`src/rtl/mc68681_tx_channel_if.sv`:
```
// Host bus bundle for one MC68681 transmit channel: chip select, direction,
// register address, write data and combinational read data.
interface mc68681_tx_channel_if;
  logic       CS;
  logic       R_W;
  logic       A1;
  logic       A0;
  logic [7:0] DATA;
  logic [7:0] DATA_OUT;

  modport master (output CS, R_W, A1, A0, DATA, input DATA_OUT);
  modport slave  (input CS, R_W, A1, A0, DATA, output DATA_OUT);
endinterface

```
`src/rtl/mc68681_tx_channel.sv`:
```
// MC68681 DUART transmit channel: register decode, THR and 16x-tick frame serialiser.
// Break control (command bits 3/4) is built only when MC68681_TX_BREAK_EN is defined.
module mc68681_tx_channel (
  input  logic                CLK,
  input  logic                _RESET,
  mc68681_tx_channel_if.slave bus,
  input  logic                BAUD_TICK,
  output logic                TXD,
  output logic                TxRDY,
  output logic                TxEMT
);

  typedef enum logic [2:0] {
    S_IDLE   = 3'd0,
    S_START  = 3'd1,
    S_DATA   = 3'd2,
    S_PARITY = 3'd3,
    S_STOP   = 3'd4,
    S_BREAK  = 3'd5,
    S_BRKEND = 3'd6
  } state_t;

  state_t     state_q, state_d;
  logic       csPrev_q;
  logic [4:0] mr_q, mr_d;
  logic       enabled_q, enabled_d;
  logic       thrFull_q, thrFull_d;
  logic [7:0] thr_q, thr_d;
  logic [7:0] shift_q, shift_d;
  logic [4:0] tickCnt_q, tickCnt_d;
  logic [2:0] bitCnt_q, bitCnt_d;
  logic [1:0] len_q, len_d;
  logic       parEn_q, parEn_d;
  logic       parOdd_q, parOdd_d;
  logic       stop2_q, stop2_d;
  logic       parAcc_q, parAcc_d;
`ifdef MC68681_TX_BREAK_EN
  logic       breakReq_q, breakReq_d;
`endif

  logic access, wrMode, wrCmd, wrThr, cmdReset, canLoad, tickEnd, stopEnd, load;

  // A held CS only acts on its first clock.
  assign access   = bus.CS && !csPrev_q;
  assign wrMode   = access && !bus.R_W && !bus.A1 && !bus.A0;
  assign wrCmd    = access && !bus.R_W &&  bus.A1 && !bus.A0;
  assign wrThr    = access && !bus.R_W &&  bus.A1 &&  bus.A0;
  assign cmdReset = wrCmd && bus.DATA[2];
  assign canLoad  = thrFull_q && enabled_q;
  assign tickEnd  = (tickCnt_q == 5'd15);
  assign stopEnd  = stop2_q ? (tickCnt_q == 5'd31) : tickEnd;

  assign TxRDY = enabled_q && !thrFull_q;
  assign TxEMT = enabled_q && !thrFull_q && (state_q == S_IDLE);

  always_comb begin
    bus.DATA_OUT = 8'h00;
    if (bus.CS && bus.R_W) begin
      if (!bus.A1 && !bus.A0)     bus.DATA_OUT = {3'b000, mr_q};
      else if (bus.A1 && !bus.A0) bus.DATA_OUT = {4'b0000, TxEMT, TxRDY, 2'b00};
    end
  end

  always_comb begin
    case (state_q)
      S_START, S_BREAK: TXD = 1'b0;
      S_DATA:           TXD = shift_q[0];
      S_PARITY:         TXD = parAcc_q ^ parOdd_q;
      default:          TXD = 1'b1;
    endcase
  end

  always_comb begin
    state_d   = state_q;
    mr_d      = mr_q;
    enabled_d = enabled_q;
    thrFull_d = thrFull_q;
    thr_d     = thr_q;
    shift_d   = shift_q;
    tickCnt_d = tickCnt_q;
    bitCnt_d  = bitCnt_q;
    len_d     = len_q;
    parEn_d   = parEn_q;
    parOdd_d  = parOdd_q;
    stop2_d   = stop2_q;
    parAcc_d  = parAcc_q;
`ifdef MC68681_TX_BREAK_EN
    breakReq_d = breakReq_q;
`endif
    load      = 1'b0;

    if (wrMode) mr_d = bus.DATA[4:0];
    if (wrCmd) begin
      if (bus.DATA[1])      enabled_d = 1'b0;
      else if (bus.DATA[0]) enabled_d = 1'b1;
    end

    if (BAUD_TICK) begin
      case (state_q)
        S_IDLE: begin
          if (canLoad) load = 1'b1;
`ifdef MC68681_TX_BREAK_EN
          if (breakReq_q) begin
            load    = 1'b0;
            state_d = S_BREAK;
          end
`endif
        end
        S_START: begin
          tickCnt_d = tickCnt_q + 5'd1;
          if (tickEnd) begin
            tickCnt_d = 5'd0;
            state_d   = S_DATA;
          end
        end
        S_DATA: begin
          tickCnt_d = tickCnt_q + 5'd1;
          if (tickEnd) begin
            tickCnt_d = 5'd0;
            parAcc_d  = parAcc_q ^ shift_q[0];
            shift_d   = {1'b0, shift_q[7:1]};
            bitCnt_d  = bitCnt_q + 3'd1;
            if (bitCnt_q == ({1'b0, len_q} + 3'd4))
              state_d = parEn_q ? S_PARITY : S_STOP;
          end
        end
        S_PARITY: begin
          tickCnt_d = tickCnt_q + 5'd1;
          if (tickEnd) begin
            tickCnt_d = 5'd0;
            state_d   = S_STOP;
          end
        end
        S_STOP: begin
          tickCnt_d = tickCnt_q + 5'd1;
          if (stopEnd) begin
            tickCnt_d = 5'd0;
            state_d   = S_IDLE;
            if (canLoad) load = 1'b1;
`ifdef MC68681_TX_BREAK_EN
            if (breakReq_q) begin
              load    = 1'b0;
              state_d = S_BREAK;
            end
`endif
          end
        end
`ifdef MC68681_TX_BREAK_EN
        S_BRKEND: begin
          tickCnt_d = tickCnt_q + 5'd1;
          if (tickEnd) begin
            tickCnt_d = 5'd0;
            state_d   = S_IDLE;
          end
        end
`endif
        default: ;
      endcase
    end

`ifdef MC68681_TX_BREAK_EN
    // Stop break leaves BREAK at once so the 16-tick mark starts counting immediately.
    if (wrCmd && bus.DATA[4]) begin
      breakReq_d = 1'b0;
      if (state_q == S_BREAK) begin
        state_d   = S_BRKEND;
        tickCnt_d = 5'd0;
      end
    end else if (wrCmd && bus.DATA[3]) begin
      breakReq_d = 1'b1;
    end
`endif

    // Frame format is frozen at load so MR writes only affect the next character.
    if (load) begin
      state_d   = S_START;
      tickCnt_d = 5'd0;
      bitCnt_d  = 3'd0;
      shift_d   = thr_q;
      len_d     = mr_q[1:0];
      parEn_d   = mr_q[2];
      parOdd_d  = mr_q[3];
      stop2_d   = mr_q[4];
      parAcc_d  = 1'b0;
      thrFull_d = 1'b0;
    end

    if (wrThr && enabled_q) begin
      thr_d     = bus.DATA;
      thrFull_d = 1'b1;
    end

    if (cmdReset) begin
      state_d   = S_IDLE;
      tickCnt_d = 5'd0;
      thrFull_d = 1'b0;
      enabled_d = 1'b0;
`ifdef MC68681_TX_BREAK_EN
      breakReq_d = 1'b0;
`endif
    end
  end

  always_ff @(posedge CLK or negedge _RESET) begin
    if (!_RESET) begin
      state_q   <= S_IDLE;
      csPrev_q  <= 1'b0;
      mr_q      <= 5'b00011;
      enabled_q <= 1'b0;
      thrFull_q <= 1'b0;
      thr_q     <= 8'h00;
      shift_q   <= 8'h00;
      tickCnt_q <= 5'd0;
      bitCnt_q  <= 3'd0;
      len_q     <= 2'd3;
      parEn_q   <= 1'b0;
      parOdd_q  <= 1'b0;
      stop2_q   <= 1'b0;
      parAcc_q  <= 1'b0;
`ifdef MC68681_TX_BREAK_EN
      breakReq_q <= 1'b0;
`endif
    end else begin
      state_q   <= state_d;
      csPrev_q  <= bus.CS;
      mr_q      <= mr_d;
      enabled_q <= enabled_d;
      thrFull_q <= thrFull_d;
      thr_q     <= thr_d;
      shift_q   <= shift_d;
      tickCnt_q <= tickCnt_d;
      bitCnt_q  <= bitCnt_d;
      len_q     <= len_d;
      parEn_q   <= parEn_d;
      parOdd_q  <= parOdd_d;
      stop2_q   <= stop2_d;
      parAcc_q  <= parAcc_d;
`ifdef MC68681_TX_BREAK_EN
      breakReq_q <= breakReq_d;
`endif
    end
  end

endmodule

```
`src/flat_wrapper.sv`:
```
// flat-port wrapper written by rule: the top's interface ports become plain ports
module mc68681_tx_channel_flat 
  (CLK, _RESET, BAUD_TICK, TXD, TxRDY, TxEMT, bus_CS, bus_R_W, bus_A1, bus_A0, bus_DATA, bus_DATA_OUT);
  mc68681_tx_channel_if bus_i ();
  input  logic CLK;
  input  logic _RESET;
  input  logic BAUD_TICK;
  output logic TXD;
  output logic TxRDY;
  output logic TxEMT;
  input wire logic [$bits(bus_i.CS)-1:0] bus_CS;
  input wire logic [$bits(bus_i.R_W)-1:0] bus_R_W;
  input wire logic [$bits(bus_i.A1)-1:0] bus_A1;
  input wire logic [$bits(bus_i.A0)-1:0] bus_A0;
  input wire logic [$bits(bus_i.DATA)-1:0] bus_DATA;
  output wire logic [$bits(bus_i.DATA_OUT)-1:0] bus_DATA_OUT;
  assign bus_i.CS = bus_CS;
  assign bus_i.R_W = bus_R_W;
  assign bus_i.A1 = bus_A1;
  assign bus_i.A0 = bus_A0;
  assign bus_i.DATA = bus_DATA;
  assign bus_DATA_OUT = bus_i.DATA_OUT;
  mc68681_tx_channel u_core (.CLK(CLK), ._RESET(_RESET), .bus(bus_i), .BAUD_TICK(BAUD_TICK), .TXD(TXD), .TxRDY(TxRDY), .TxEMT(TxEMT));
endmodule
```
`config.mk`:
```
export PLATFORM = ihp-sg13g2
export DESIGN_NAME = mc68681_tx_channel_flat
export DESIGN_NICKNAME = d
export VERILOG_FILES = /design/src/rtl/mc68681_tx_channel_if.sv /design/src/rtl/mc68681_tx_channel.sv /design/src/flat_wrapper.sv
export SDC_FILE = /design/constraint.sdc
export NUM_CORES = 1
export LEC_CHECK = 0
export ABC_AREA = 0
export BUFFER_PORTS_ARGS = -buffer_cell sg13g2_buf_2
export CAP_MARGIN = 20
export CORE_UTILIZATION = 50
export CTS_CLUSTER_DIAMETER = 100
export CTS_CLUSTER_SIZE = 5
export DETAILED_ROUTE_END_ITERATION = 6
export GPL_TIMING_DRIVEN = 0
export MAX_ROUTING_LAYER = Metal4
export PLACE_DENSITY = 0.72
export RECOVER_POWER = 50
export SYNTH_ARGS = -nofsm -noshare
export SYNTH_HDL_FRONTEND = slang
export SYNTH_SLANG_ARGS = --single-unit
```
`constraint.sdc`:
```
create_clock -name CLK -period 1.6 [get_ports CLK]
set_input_delay 0.32 -clock CLK [delete_from_list [all_inputs] [get_ports CLK]]
set_output_delay 0.32 -clock CLK [all_outputs]
set_load 0.01 [all_outputs]
```
`ihp-sg13g2_excerpts/config.mk`:
```
# Some lines of ihp-sg13g2/config.mk
# The design's config.mk overrides what is set with ?=.
export DONT_USE_CELLS += \
sg13g2_lgcp_1 \
sg13g2_sighold \
sg13g2_slgcp_1 \
sg13g2_dfrbp_2
export IO_PLACER_V ?= Metal2
export IO_PLACER_H ?= Metal3
export CORE_MARGIN ?= 17.5
export PLACE_DENSITY ?= 0.65
export MIN_ROUTING_LAYER    ?= Metal2
export MAX_ROUTING_LAYER    ?= Metal5
```
`ihp-sg13g2_excerpts/tech.lef`:
```
# Some lines of ihp-sg13g2/lef/sg13g2_tech.lef
LAYER Metal1
  TYPE ROUTING ;
  DIRECTION HORIZONTAL ;
  PITCH 0.42 ;
  WIDTH 0.16 ;
END Metal1
LAYER Metal2
  TYPE ROUTING ;
  DIRECTION VERTICAL ;
  PITCH 0.48 ;
  WIDTH 0.20 ;
END Metal2
LAYER Metal3
  TYPE ROUTING ;
  DIRECTION HORIZONTAL ;
  PITCH 0.42 ;
  WIDTH 0.20 ;
END Metal3
LAYER Metal4
  TYPE ROUTING ;
  DIRECTION VERTICAL ;
  PITCH 0.48 ;
  WIDTH 0.20 ;
END Metal4
LAYER Metal5
  TYPE ROUTING ;
  DIRECTION HORIZONTAL ;
  PITCH 0.42 ;
  WIDTH 0.20 ;
END Metal5
# Some lines of ihp-sg13g2/lef/sg13g2_stdcell.lef
SITE CoreSite
  CLASS CORE ;
  SIZE 0.48 BY 3.78 ;
END CoreSite
```
`ihp-sg13g2_excerpts/setRC.tcl`:
```
# Some lines of ihp-sg13g2/setRC.tcl
# Resistance in kohm and capacitance in pF, per um of wire. Final timing uses extracted values instead.
set_layer_rc -layer Metal2 -resistance 2.53519E-03 -capacitance 1.69121E-04
set_layer_rc -layer Metal3 -resistance 1.54329E-03 -capacitance 1.82832E-04
set_layer_rc -layer Metal4 -resistance 6.31424E-04 -capacitance 1.66454E-04
set_layer_rc -layer Metal5 -resistance 6.84051E-04 -capacitance 8.57431E-05
set_wire_rc -signal -resistance 2.07259E-03 -capacitance 1.73072E-04
set_wire_rc -clock -resistance 2.48603E-03 -capacitance 1.44812E-04
```
`ihp-sg13g2_excerpts/cells.lib`:
```
/* An excerpt, not the whole library; the values are those that the flow read. It holds, for a
   selection of cell families, the type with the most total area after synthesis (run 1). It also
   covers part of the worst setup path after synthesis (run 1). Some of that path's arcs have their
   delay table, with only the index points near the path's slews and loads. Of an arc's conditions,
   only those that set its delay on the path are kept. The other tables are samples, cut to their
   first index points. Everything else is left out. */
/* ihp-sg13g2/lib/sg13g2_stdcell_typ_1p20V_25C.lib */
library (sg13g2_stdcell_typ_1p20V_25C) {
  delay_model : table_lookup;
  capacitive_load_unit (1,pf);
  leakage_power_unit : "1pW";
  time_unit : "1ns";
  voltage_unit : "1V";
  input_threshold_pct_fall : 50;
  input_threshold_pct_rise : 50;
  nom_temperature : 25;
  nom_voltage : 1.2;
  output_threshold_pct_fall : 50;
  output_threshold_pct_rise : 50;
  slew_lower_threshold_pct_fall : 20;
  slew_lower_threshold_pct_rise : 20;
  slew_upper_threshold_pct_fall : 80;
  slew_upper_threshold_pct_rise : 80;
  operating_conditions (sg13g2_stdcell_typ_1p20V_25C) {
    process : 1;
    temperature : 25;
    voltage : 1.2;
  }
  power_lut_template (POWER_7x7ds1) {
    variable_1 : input_transition_time;
    variable_2 : total_output_net_capacitance;
  }
  lu_table_template (TIMING_DELAY_7x7ds1) {
    variable_1 : input_net_transition;
    variable_2 : total_output_net_capacitance;
  }
  power_lut_template (passive_POWER_7x1ds1) {
    variable_1 : input_transition_time;
  }
  cell (sg13g2_a21oi_1) {
    area : 9.072;
    cell_leakage_power : 114.477;
    pin (Y) {
      direction : "output";
      function : "!((A1*A2)+B1)";
    }
    pin (A1) {
      direction : "input";
      capacitance : 0.00301392;
    }
    pin (A2) {
      direction : "input";
      capacitance : 0.00304949;
    }
    pin (B1) {
      direction : "input";
      capacitance : 0.00287829;
    }
  }
  cell (sg13g2_a221oi_1) {
    area : 14.5152;
    pin (Y) {
      direction : "output";
      function : "!((A1*A2)+(B1*B2)+C1)";
      timing () {
        related_pin : "C1";
        timing_sense : negative_unate;
        timing_type : combinational;
        when : "(!A1 * !A2 * B1 * !B2)";
        cell_fall (TIMING_DELAY_7x7ds1) {
          index_1 ("0.0186, 0.0966");
          index_2 ("0.001, 0.0234");
          values ( \
            "0.0251661, 0.0766591", \
            "0.0502462, 0.123242" \
          );
        }
      }
    }
    pin (A1) {
      direction : "input";
      capacitance : 0.00296655;
    }
    pin (A2) {
      direction : "input";
      capacitance : 0.00300247;
    }
    pin (B1) {
      direction : "input";
      capacitance : 0.00292453;
    }
    pin (B2) {
      direction : "input";
      capacitance : 0.00302059;
    }
    pin (C1) {
      direction : "input";
      capacitance : 0.0028559;
    }
  }
  cell (sg13g2_and2_1) {
    area : 9.072;
    pin (X) {
      direction : "output";
      function : "(A*B)";
      timing () {
        related_pin : "B";
        timing_sense : positive_unate;
        timing_type : combinational;
        cell_rise (TIMING_DELAY_7x7ds1) {
          index_1 ("0.0966, 0.174, 0.3294");
          index_2 ("0.001, 0.0234");
          values ( \
            "0.101782, 0.171414", \
            "0.12286, 0.19369", \
            "0.153264, 0.226618" \
          );
        }
      }
    }
    pin (A) {
      direction : "input";
      capacitance : 0.00254256;
    }
    pin (B) {
      direction : "input";
      capacitance : 0.00253612;
    }
  }
  cell (sg13g2_buf_4) {
    area : 14.5152;
    pin (X) {
      direction : "output";
      function : "A";
      timing () {
        related_pin : "A";
        timing_sense : positive_unate;
        timing_type : combinational;
        cell_rise (TIMING_DELAY_7x7ds1) {
          index_1 ("0.0186, 0.0966, 0.174");
          index_2 ("0.001, 0.0936, 0.156");
          values ( \
            "0.0708627, 0.146472, 0.190494", \
            "0.112562, 0.189354, 0.233147", \
            "0.142069, 0.221334, 0.264958" \
          );
        }
      }
    }
    pin (A) {
      direction : "input";
      capacitance : 0.00370215;
    }
  }
  cell (sg13g2_dfrbpq_1) {
    area : 48.9888;
    cell_leakage_power : 510.516;
    pin (Q) {
      direction : "output";
      function : "IQ";
    }
    pin (CLK) {
      direction : "input";
      capacitance : 0.00276968;
      internal_power () {
        rise_power (passive_POWER_7x1ds1) {
          index_1 ("0.0186, 0.0966, 0.174");
          values ( \
            "0.0110468, 0.0106605, 0.0106869" \
          );
        }
      }
    }
    pin (D) {
      direction : "input";
      capacitance : 0.00141962;
    }
    pin (RESET_B) {
      direction : "input";
      capacitance : 0.00508666;
    }
    ff (IQ,IQN) {
      clear : "RESET_B'";
      clocked_on : "CLK";
      next_state : "D";
    }
  }
  cell (sg13g2_inv_1) {
    area : 5.4432;
    pin (Y) {
      direction : "output";
      function : "!(A)";
      timing () {
        related_pin : "A";
        timing_sense : negative_unate;
        timing_type : combinational;
        cell_fall (TIMING_DELAY_7x7ds1) {
          index_1 ("0.0186, 0.0966");
          index_2 ("0.001, 0.0234, 0.039");
          values ( \
            "0.0198838, 0.0721482, 0.106608", \
            "0.0396842, 0.11785, 0.155482" \
          );
        }
      }
    }
    pin (A) {
      direction : "input";
      capacitance : 0.00286745;
    }
  }
  cell (sg13g2_mux2_1) {
    area : 18.144;
    cell_leakage_power : 246.339;
    pin (X) {
      direction : "output";
      function : "(!S*A0)+(S*A1)";
      timing () {
        related_pin : "A1";
        timing_sense : positive_unate;
        timing_type : combinational;
        cell_fall (TIMING_DELAY_7x7ds1) {
          index_1 ("0.0186, 0.0966, 0.174");
          index_2 ("0.001, 0.0234, 0.039");
          values ( \
            "0.0969935, 0.171768, 0.209285", \
            "0.128675, 0.204437, 0.242149", \
            "0.152699, 0.230586, 0.268573" \
          );
        }
      }
      internal_power () {
        related_pin : "S";
        rise_power (POWER_7x7ds1) {
          index_1 ("0.0186, 0.0966, 0.174");
          index_2 ("0.001, 0.0234");
          values ( \
            "0.00907677, 0.00945737", \
            "0.00898543, 0.00934673", \
            "0.00895423, 0.00924473" \
          );
        }
      }
    }
    pin (A0) {
      direction : "input";
      capacitance : 0.00278055;
    }
    pin (A1) {
      direction : "input";
      capacitance : 0.00288461;
    }
    pin (S) {
      direction : "input";
      capacitance : 0.00505031;
    }
  }
  cell (sg13g2_nor2_1) {
    area : 7.2576;
    cell_leakage_power : 82.9235;
    pin (Y) {
      direction : "output";
      function : "!(A+B)";
    }
    pin (A) {
      direction : "input";
      capacitance : 0.00304068;
    }
    pin (B) {
      direction : "input";
      capacitance : 0.00291906;
    }
  }
  cell (sg13g2_nor4_1) {
    area : 10.8864;
    pin (Y) {
      direction : "output";
      function : "!(A+B+C+D)";
      timing () {
        related_pin : "B";
        timing_sense : negative_unate;
        timing_type : combinational;
        cell_rise (TIMING_DELAY_7x7ds1) {
          index_1 ("0.0186, 0.0966");
          index_2 ("0.001, 0.0234");
          values ( \
            "0.110973, 0.377816", \
            "0.136035, 0.404107" \
          );
        }
      }
    }
    pin (A) {
      direction : "input";
      capacitance : 0.00298675;
    }
    pin (B) {
      direction : "input";
      capacitance : 0.003003;
    }
    pin (C) {
      direction : "input";
      capacitance : 0.00297233;
    }
    pin (D) {
      direction : "input";
      capacitance : 0.00283259;
    }
  }
  cell (sg13g2_o21ai_1) {
    area : 9.072;
    cell_leakage_power : 126.64;
    pin (Y) {
      direction : "output";
      function : "!((A1+A2)*B1)";
    }
    pin (A1) {
      direction : "input";
      capacitance : 0.00337155;
    }
    pin (A2) {
      direction : "input";
      capacitance : 0.0033406;
    }
    pin (B1) {
      direction : "input";
      capacitance : 0.00320963;
    }
  }
}
```
## Word level (Yosys, flattened, before mapping)

Cells that the tools add are included.

- Flip-flop bits (word level): 41
- Input bits: 15
- Output and inout bits: 11
- Logic and storage cells: 112

- Add/sub/neg operators: 3
- Eq/ne operators: 13
- Mux-type cells: 44
- Bitwise logic cells: 2
- Reductions and logical operators: 36

Operators by type and width:

| operator | count |
|---|---|
| 8-bit two-way mux | 6 |
| 3-bit two-way mux | 13 |
| 5-bit two-way mux | 5 |
| 4-bit by 1-bit != test with 1-bit output, second input constant | 5 |
| 1-bit logical AND | 15 |
| 1-bit two-way mux | 15 |
| 3-bit case mux with 4 select lines | 1 |
| 5-bit case mux with 2 select lines | 1 |
| 3-bit nonzero test | 3 |
| 2-bit nonzero test | 4 |
| 7-bit AND reduction | 1 |
| 3-bit by 2-bit equality test with 1-bit output, second input constant | 2 |
| 3-bit equality test, second input constant | 2 |
| 6-bit nonzero test | 1 |
| 5-bit by 1-bit adder with 5-bit output, second input constant | 1 |
| 5-bit by 4-bit equality test with 1-bit output, second input constant | 1 |
| 5-bit equality test, second input constant | 1 |
| 1-bit zero test | 5 |
| 4-bit two-way mux | 1 |
| 2-bit AND reduction | 2 |
| 4-bit nonzero test | 1 |
| 2-bit by 3-bit adder with 3-bit output, second input constant | 1 |
| 3-bit by 1-bit adder with 3-bit output, second input constant | 1 |
| 3-bit by 1-bit equality test with 1-bit output, second input constant | 1 |
| other kinds (8) | 9 |

## Longest topological paths before layout

Gate-level depths: netlist (run 1).

- Depth after elaboration: 8
- Mapped depth: 7
- Gate-level depth less buffers: 5

## Least setup slack after synthesis (run 1)

No wires, ideal clock.

- Path type: in2reg
- Start point: in bus_A1
- End point: reg u_core.state_q[0]
- Library setup time: 122 ps
- Arrival: 1062 ps
- Data required time: 1478 ps
- Setup slack: 416 ps
- Stages: 7
- Buffers on the path: 2
- Cell sequence: buf_8 > inv_1 > nor4_1 > and2_1 > buf_4 > a221oi_1 > mux2_1

- Word-level cells in the longest chain between the ends: 5

Ends and longest elaborated chain:

| what | line | text |
|---|---|---|
| from (decl) | flat_wrapper.sv:13 | `input wire logic [$bits(bus_i.A1)-1:0] bus_A1;` |
| 1-bit logical AND * (2 in a row) | mc68681_tx_channel.sv:46 | `assign wrCmd = access && !bus.R_W && bus.A1 && !bus.A0;` |
| 1-bit logical AND * | mc68681_tx_channel.sv:48 | `assign cmdReset = wrCmd && bus.DATA[2];` |
| 4-bit by 1-bit != test with 1-bit output (no line), or another cell as far along | n/a |  |
| 7-bit AND reduction (no line) | n/a |  |
| to (signal assigned) | mc68681_tx_channel.sv:224 | `state_q <= state_d;` |
| to (decl) | mc68681_tx_channel.sv:23 | `state_t state_q, state_d;` |

Mark *: on every way between the ends. The rest lies on a longest branch, timed or not.
A chain may end at the register's enable or synchronous reset.

## Worst setup path after layout (run 1)

- Start point: reg u_core.state_q[0]
- End point: reg u_core.shift_q[4]

- Word-level cells in the longest chain between the ends: 5

Ends and longest elaborated chain:

| what | line | text |
|---|---|---|
| 3-bit equality test / 3-bit zero test (equally long branches) | mc68681_tx_channel.sv:99 | `case (state_q)` |
| 1-bit case mux with 2 select lines | mc68681_tx_channel.sv:99 |  |
| 1-bit two-way mux | mc68681_tx_channel.sv:98 | `if (BAUD_TICK) begin` |
| 2-bit nonzero test (no line) | n/a |  |
| 3-bit AND reduction (no line) | n/a |  |
| to (signal assigned) | mc68681_tx_channel.sv:230 | `shift_q <= shift_d;` |
| to (decl) | mc68681_tx_channel.sv:29 | `logic [7:0] shift_q, shift_d;` |

Several ways; a longest one is shown, not always the timed one.

## The excerpt's cells in the synthesized netlist (run 1)

Instances and area:

| cell | count | total area (um^2) |
|---|---|---|
| dfrbpq_1 | 41 | 2008.5 |
| mux2_1 | 18 | 326.6 |
| a21oi_1 | 15 | 136.1 |
| o21ai_1 | 11 | 99.8 |
| nor2_1 | 13 | 94.3 |
| inv_1 | 15 | 81.6 |
| a221oi_1 | 4 | 58.1 |
| buf_4 | 3 | 43.5 |
| and2_1 | 4 | 36.3 |
| nor4_1 | 3 | 32.7 |
| types not in the excerpt (22) | 80 | 886.9 |
| total | 207 | 3804.5 |

## Slew, load and delay along the worst setup path after synthesis (run 1)

No wires, ideal clock.

- Path type: in2reg
- Arrival at the input port: 0.3200 ns

Arcs:

| cell | pins | edge in and out | input slew (ns) | output load (pF) | arc delay (ns) | output arrival (ns) |
|---|---|---|---|---|---|---|
| buf_8 | A to X | rise to rise | 0.0000 | 0.0265 | 0.0568 | 0.3768 |
| inv_1 | A to Y | rise to fall | 0.0258 | 0.0116 | 0.0476 | 0.4244 |
| nor4_1 | B to Y | fall to rise | 0.0423 | 0.0087 | 0.2101 | 0.6345 |
| and2_1 | B to X | rise to rise | 0.2097 | 0.0094 | 0.1566 | 0.7911 |
| buf_4 | A to X | rise to rise | 0.0550 | 0.0290 | 0.1133 | 0.9044 |
| a221oi_1 | C1 to Y | rise to fall | 0.0469 | 0.0028 | 0.0391 | 0.9435 |
| mux2_1 | A1 to X | fall to fall | 0.0674 | 0.0014 | 0.1183 | 1.0618 |

- Arrival: 1.0618 ns
- Data required time: 1.4780 ns
- Setup slack: 0.4162 ns

==> results_dict.tcl, run 1 <==
set metrics [dict create \
    outcome "complete, no violations" \
    hold_viol 0 \
    worstHoldPathCells 1 \
    cts_max_level 3 \
    cts_root_buf "buf_4" \
    pwr_density_cell_nw_per_um2 731 \
    grt_remaining_overflow 0 \
    fillers 384 \
    dr.pass1.iters 4 \
    synth_area_sq_um 3800 \
    dp.cells 245 \
    p_leak_uw 0.206 \
    synth_area_per_cell_sq_um 18.4 \
    tap_cells 0 \
    finalPower_uw 3130 \
    core_area_sq_um 7220 \
    final_util 0.592 \
    wire_per_inst_um 25.2 \
    pre_cts_ws_ps -156 \
    cts_tree "done" \
    cp_max_fo 8 \
    drive_above_1_share 0.180 \
    rsz0062_at_grt "false" \
    ys.flop_type "dfrbpq_1" \
    yosysSeqAreaShare 0.528 \
    max_slew_margin 0.722 \
    antenna_found_initial 0 \
    clock-sinks 41 \
    cts.clk_slew.worst_paths_ps 50 \
    start_util 0.527 \
    fin_crit_ps 1490 \
    hold-worst-slack_ps 216 \
    nets 271 \
    grt_pass1_vias 1714 \
    endpoint_kind "register" \
    worstSetupStartpointType "register" \
    ys_types 32 \
    min_path_type "in -> reg" \
    multi_input_area_sq_um 1550 \
    finalCritPeriodShare 0.930 \
    pin_count 26 \
    drt_iter0_markers 65 \
    grt_max_degree 9 \
    finalWirelength_um 6570 \
    fin_ws_ps 113 \
    synth_area_leaders "dfrbpq_1, mux2_1, a21oi_1" \
    vias 1619 \
    critPathSlowestCell "dfrbpq_1" \
    cp.required_ps 1680 \
    grt_first_pass_wirelength_um 10500 \
    synth_common_cells "dfrbpq_1, mux2_1, a21oi_1, inv_1, nor2_1" \
    tightest_slew_ps 697 \
    synth_seq_cells 41 \
    synth_top_area_frac 0.528 \
    ant_nets 0 \
    seqCellArea_sq_um 2010 \
    finalSetupViolations 0 \
    r2r_cells 10 \
    crit_path_max_incr_delay_ps 170 \
    cp.arrival_ps 1570 \
    yosys.area.top_type "dfrbpq_1" \
    vias_per_cell 6.20 \
    drv_fanout 0 \
    syn2layout_area_growth_pct 12.5 \
    portBuffers 21 \
    finClkSkew_ps 9.58 \
    path_class "reg -> reg" \
    post-route-drc-count 0 \
    yosysMostFrequentCell "dfrbpq_1" \
    routabilityCongestion 0.643 \
    drv_slew 0 \
    dieWidth_um 122 \
    dieArea_sq_um 14900 \
    finalNonFillerCells 261 \
    num_antenna_cells 0 \
    yosys_warnings 1 \
    synthCells 207 \
    grt_util_all_layers 0.0905 \
    max_freq_mhz 672 \
    irDropWorstVdd_v 0.00740 \
    cap_viol_max_count 0 \
    path_cells "buf_4 -> buf_1 -> nor2_2 -> nand2_2 -> nor2_2 -> buf_2 -> buf_8 -> buf_2 -> a22oi_1 -> o21ai_1" \
    rows 22 \
    dp_hpwl_um 5040 \
    dieHeight_um 122 \
    clk_path_buf_depth 2 \
    hold_buffers 0 \
    clkLatencyLatePin_ps 230 \
    numCtsBuffers 9 \
]
## flip-flops by register name, summed over array words and instances (netlist names), 2 cells and up
signal	cells
u_core.bitCnt_q	3
u_core.len_q	2
u_core.mr_q	5
u_core.shift_q	8
u_core.state_q	3
u_core.thr_q	8
u_core.tickCnt_q	5
## metrics by stage
stage	TNS, ps	instance area (sq um)
3_5_place_dp	-928	4120
3_3_place_gp	0	4010
4_1_cts	0	4290
5_1_grt	0	4280
2_1_floorplan	0	3820
6_report	0	4280
## cell families (layout without fill, tap and decap cells)
kind of cell / after synthesis / count (layout) / share of synthesized area
AND/OR/NAND/NOR: 72 / 72 / 0.181
flip-flops: 41 / 41 / 0.528
multiplexers: 18 / 18 / 0.0858
other: 1 / 3 / 0.00191
AO/OA/AOI/OAI: 42 / 42 / 0.113
XOR/XNOR: 8 / 8 / 0.0305
buffers and inverters: 25 / 77 / 0.0596
## what timing repair did
action                     in CTS  in global routing
setup endpoints to repair       7                  8
resized for setup               2                  3
setup buffers                   0                  0
## metal layers
| metal | GRT usage | wire length (um) | vias to the layer above | share of wire |
|---|---|---|---|---|
| Metal4 | 0 | 168 | 0 | 0.026 |
| Metal1 | - | - | 853 | - |
| Metal2 | 0.152 | 3280 | 741 | 0.50 |
| Metal3 | 0.113 | 3120 | 25 | 0.47 |
| Metal5 | - | 0 | - | 0 |
## where the power goes
group	switching, uW	total (uW)	internal, uW
logic	325	675	349
clock network	242	462	220
registers	167	1990	1830
total	733	3130	2400
## final timing paths
check                                   from                   to  slack (ps)
setup / recovery           u_core.state_q[0]    u_core.shift_q[4]         110
hold / removal                        bus_CS      u_core.csPrev_q         220
setup reg to reg           u_core.state_q[0]    u_core.shift_q[4]         110
hold reg to reg            u_core.shift_q[6]    u_core.shift_q[6]         310
max in group asynchronous             _RESET       u_core.stop2_q         610
min in group asynchronous             _RESET  u_core.tickCnt_q[3]         410
## final cells by class
| cell class | instances | area share |
|---|---|---|
| flip-flops and latches | 41 | 0.469 |
| multi-input cells | 140 | 0.362 |
| repair buffers | 36 | 0.0708 |
| plain buffers | 10 | 0.0339 |
| clock buffers | 9 | 0.0305 |
| inverters | 15 | 0.0191 |
| clock inverters | 7 | 0.00890 |
| tie cells | 3 | 0.00509 |
## cells in the final DEF, fill, tap and decap left out, drive strengths merged, types with 4 or more instances in the layout
| cell type | Yosys | routed |
|---|---|---|
| xor2 | 4 | 4 |
| and2 | 4 | 4 |
| dfrbpq | 41 | 41 |
| a21oi | 15 | 15 |
| or2 | 5 | 5 |
| nor2b | 7 | 7 |
| a21o | 4 | 4 |
| nor2 | 15 | 15 |
| nand3 | 5 | 5 |
| a22oi | 8 | 8 |
| buf | 10 | 55 |
| o21ai | 11 | 11 |
| nand2 | 12 | 12 |
| inv | 15 | 22 |
| nand2b | 5 | 5 |
| a221oi | 4 | 4 |
| xnor2 | 4 | 4 |
| nor4 | 5 | 5 |
| nor3 | 5 | 5 |
| mux2 | 18 | 18 |
## critical path, delay by kind of cell (launching register included)
family,cells,cell delay (ps)
buffers and inverters,5,610
AND/OR/NAND/NOR,3,370
AO/OA/AOI/OAI,2,170
flip-flops,1,170
(Power assumes the default switching activity.)
==> run 2, diff against run 1 <==
- CORE_ASPECT_RATIO: default -> 0.5
- CORE_MARGIN: default -> 30
- CORE_UTILIZATION: 50 -> 40
- PLACE_DENSITY: 0.72 -> default
- clock period: 1.6 -> 1.2 ns (I/O delays scaled with it)
==> run 2 against run 1 <==
  * Hold slack worse by 88 ps
  * The flow now finishes with violations (setup timing)
  * Clock power up 35%
  * Utilization decreased by 9.8 points
  * Critical path type is now reg -> out
  * Non-clock buffer count grew 25
  * Critical endpoint is now bus_DATA_OUT[3]
==> results_dict.tcl, run 2 (synthesis results as in run 1) <==
set metrics [dict create \
    max_slew_margin 0.847 \
    grt_first_pass_wirelength_um 11300 \
    cts_root_buf "buf_4" \
    cp.arrival_ps 990 \
    p_leak_uw 0.325 \
    drive_above_1_share 0.238 \
    dr.pass1.iters 4 \
    hold-worst-slack_ps 127 \
    numCtsBuffers 9 \
    tightest_slew_ps 384 \
    final_cell_mix "buf_1, dfrbpq_1, buf_2, inv_1, mux2_1" \
    clk_path_buf_depth 2 \
    pre_cts_ws_ps -417 \
    clkLatencyLatePin_ps 230 \
    vias 1812 \
    pwr_density_cell_nw_per_um2 947 \
    reg_top3 "u_core.shift_q x8, u_core.thr_q x8" \
    antenna_found_initial 0 \
    routabilityCongestion 0.576 \
    fin_crit_ps 1230 \
    cts_max_level 3 \
    wire_per_inst_um 26.7 \
    finClkSkew_ps 5.30 \
    worstSetupStartpointType "register" \
    cp.required_ps 960 \
    drv_fanout 0 \
    max_freq_mhz 816 \
    reg2reg_slack_ps -30 \
    endpoint_kind "output port" \
    cts_tree "done" \
    pin_count 26 \
    syn2layout_area_growth_pct 21.5 \
    path_class "reg -> out" \
    core_area_sq_um 9340 \
    grt_remaining_overflow 0 \
    vias_per_cell 6.34 \
    irDropWorstVdd_v 0.00940 \
    hold_viol 0 \
    final_util 0.495 \
    grt_util_all_layers 0.0547 \
    finalCritPeriodShare 1.02 \
    grt_max_degree 9 \
    outcome "finished with violations" \
    portBuffers 21 \
    final_common_cell "buf_1" \
    start_util 0.407 \
    post-route-drc-count 0 \
    clock-sinks 41 \
    min_path_type "in -> reg" \
    drt_iter0_markers 128 \
    finalSetupViolations 6 \
    dieHeight_um 129 \
    cts.clk_slew.worst_paths_ps 50 \
    dieArea_sq_um 25500 \
    finalWirelength_um 7620 \
    num_antenna_cells 0 \
    fin_ws_ps -25.3 \
    tap_cells 0 \
    dp_hpwl_um 5440 \
    rsz0062_at_grt "true" \
    cp_max_fo 3 \
    ant_nets 0 \
    dieWidth_um 198 \
    grt_pass1_vias 1760 \
    rows 18 \
    nets 296 \
    cap_viol_max_count 0 \
    fin_tns_setup_ps -105 \
    drv_slew 0 \
    failed_checks "setup timing" \
]
## run 2: cell types whose count changed in the layout (fill, tap and decap cells not counted), moves of 3 or more
cell and change:
buf_1 +20, buf_8 +3, dfrbpq_1 -8, dfrbpq_2 +8, nor4_1 -3, nor4_2 +3
## run 2: where the power goes
part	switching [uW]	internal (uW)
clock network	331	293
logic	525	563
registers	207	2460
## run 2: what timing repair did
action                     4_1_cts  5_1_grt
hold buffers                     0        0
setup buffers                   17       13
gates cloned                     0        0
pin swaps                       10       10
setup endpoints to repair       26       23
gates resized for setup         30        6
## run 2: worst max-delay path: stages (launching register included)
cell	delay (ps)
dfrbpq_2	200
buf_8	80
nor3_2	120
and2_1	130
nand2_1	50
a21oi_1	70
buf_2	110
## run 2: cell type report
| type | instances | area [sq um] |
|---|---|---|
| fill | 520 | 4720 |
| sequential | 41 | 2020 |
| multi-input combinational | 140 | 1600 |
| timing repair buffer | 63 | 602 |
| clock buffer | 9 | 131 |
| buffer | 8 | 122 |
| inverter | 15 | 81.6 |
| clock inverter | 7 | 38.1 |
| tie | 3 | 21.8 |
## run 2: through the flow
step | area [sq um] | power [uW] | std cells
2_1_floorplan | 3820 | 3290 | 209
4_1_cts | 4510 | 4310 | 275
3_5_place_dp | 4110 | 3570 | 244
6_report | 4620 | 4380 | 286
3_3_place_gp | 4010 | 3510 | 230
5_1_grt | 4620 | 4550 | 286
## run 2: worst paths after layout
path | startpoint | cells after the start | to
max reg2reg | u_core.tickCnt_q[0] | 7 | u_core.state_q[0]
max in group asynchronous | _RESET | 3 | u_core.thr_q[3]
min | bus_CS | 1 | u_core.csPrev_q
min in group asynchronous | _RESET | 2 | u_core.enabled_q
min reg2reg | u_core.shift_q[6] | 2 | u_core.shift_q[6]
max | u_core.state_q[0] | 6 | bus_DATA_OUT[3]
## run 2: metal layers
layer / up-vias / wire, um / GRT usage
Metal5: - / 0 / -
Metal4: 0 / 373 / 0
Metal3: 84 / 2940 / 0.0557
Metal2: 824 / 4310 / 0.108
Metal1: 904 / - / -
==> run 3, diff against run 2 <==
- CTS_CLUSTER_DIAMETER: 100 -> 40
- REMOVE_ABC_BUFFERS: default -> 1
==> run 3 against run 2 <==
  * Sequential share of layout area up 0.27 points
  * Highest routed layer unchanged
  * The flow still finishes with violations (setup timing)
  * Critical path type is now reg -> reg
  * Flip-flop and latch count unchanged
  * First-iteration DRC count down 13%
  * Clock skew down 1.7 ps
==> results_dict.tcl, run 3 (synthesis results as in run 1) <==
set metrics [dict create \
    clkLatencyLatePin_ps 230 \
    worstSetupStartpointType "register" \
    path_cells "buf_8 -> buf_1 -> inv_1 -> a21oi_1 -> nor2_2 -> buf_4 -> nor4_1 -> a21o_1" \
    drv_fanout 0 \
    num_antenna_cells 0 \
    post-route-drc-count 0 \
    crit_path_max_incr_delay_ps 200 \
    start_util 0.407 \
    hold_viol 0 \
    finClkSkew_ps 3.60 \
    drive_above_1_share 0.244 \
    drt_iter0_markers 112 \
    p_leak_uw 0.325 \
    final_cell_mix "buf_1, dfrbpq_1, buf_2, inv_1, mux2_1" \
    finalWirelength_um 7870 \
    pin_count 26 \
    nets 301 \
    syn2layout_area_growth_pct 20.6 \
    tap_cells 0 \
    min_path_type "in -> reg" \
    pre_cts_ws_ps -278 \
    failed_checks "setup timing" \
    fin_ws_ps -73.0 \
    cp_max_fo 8 \
    dr.pass1.iters 4 \
    finalSetupViolations 14 \
    core_area_sq_um 9340 \
    path_class "reg -> reg" \
    dieHeight_um 129 \
    dp_hpwl_um 5430 \
    cp.arrival_ps 1380 \
    numCtsBuffers 9 \
    fin_crit_ps 1270 \
    clk_path_buf_depth 2 \
    cts.clk_slew.worst_paths_ps 40 \
    cts_tree "done" \
    cp.required_ps 1310 \
    finalCritPeriodShare 1.06 \
    grt_pass1_vias 1764 \
    routabilityCongestion 0.592 \
    rows 18 \
    final_util 0.491 \
    endpoint_kind "register" \
    outcome "finished with violations" \
    irDropWorstVdd_v 0.00881 \
    hold_buffers 0 \
    crit_buf_inv 4 \
    final_common_cell "buf_1" \
    fin_tns_setup_ps -481 \
    ant_nets 0 \
    dieWidth_um 198 \
    dieArea_sq_um 25500 \
    portBuffers 22 \
    finalPower_uw 4460 \
    clock-sinks 41 \
    cp_top_family "buffers and inverters" \
    grt_util_all_layers 0.0570 \
    antenna_found_initial 0 \
    max_freq_mhz 786 \
    vias_per_cell 6.24 \
    cts_root_buf "buf_4" \
    reg_top3 "u_core.shift_q x8, u_core.thr_q x8" \
    critPathSlowestCell "dfrbpq_2" \
    max_slew_margin 0.855 \
    vias 1816 \
    cap_viol_max_count 0 \
    rsz0062_at_grt "true" \
    grt_max_degree 9 \
    pwr_density_cell_nw_per_um2 971 \
    wire_per_inst_um 27.0 \
    tightest_slew_ps 363 \
    grt_first_pass_wirelength_um 11500 \
    grt_remaining_overflow 0 \
    cts_max_level 3 \
    drv_slew 0 \
]
run 3: cell types whose count changed in the layout (fill, tap and decap cells not counted), sizes merged:
cell | previous run | this run
buf | 80 | 85
run 3: cell type report:
cell class | count | area (sq um)
clock buffer | 9 | 131
inverter | 15 | 81.6
multi-input combinational | 140 | 1600
timing repair buffer | 76 | 697
tie | 3 | 21.8
clock inverter | 7 | 38.1
sequential | 41 | 2020
fill | 527 | 4750
run 3: metal layers:
| metal | part of all wire | GRT usage | vias to the layer above | wire length [um] |
|---|---|---|---|---|
| Metal1 | - | - | 915 | - |
| Metal2 | 0.53 | 0.108 | 821 | 4180 |
| Metal4 | 0.052 | 0 | 0 | 406 |
| Metal5 | 0 | - | - | 0 |
| Metal3 | 0.42 | 0.0617 | 80 | 3280 |
run 3: worst paths after layout:
kind	start	endpoint	slack [ps]	cells past startpoint
worst max-delay path	u_core.state_q[2]	u_core.tickCnt_q[4]	-70	8
worst min-delay path	bus_CS	u_core.csPrev_q	110	1
worst max register to register	u_core.state_q[2]	u_core.tickCnt_q[4]	-70	8
worst min register to register	u_core.shift_q[4]	u_core.shift_q[4]	300	2
max in group asynchronous	_RESET	u_core.stop2_q	240	4
min in group asynchronous	_RESET	u_core.tickCnt_q[1]	370	2
run 3: what timing repair did:
action                     in CTS  in global routing
setup buffers                  20                 20
setup endpoints to repair      24                 21
pin swaps                       8                 18
gates resized for setup        22                 17
run 3: where the power goes:
group	internal [uW]	switching, uW	total [uW]
combinational	618	588	1210
clock	293	315	608
sequential	2460	188	2640
run 3: per-stage QoR:
step           hold slack (ps)  instances  instance area (sq um)
2_1_floorplan              272        199                   3670
3_3_place_gp               291        221                   3870
3_5_place_dp               294        237                   3990
4_1_cts                   99.2        272                   4390
5_1_grt                   87.7        291                   4590
6_report                   112        291                   4590
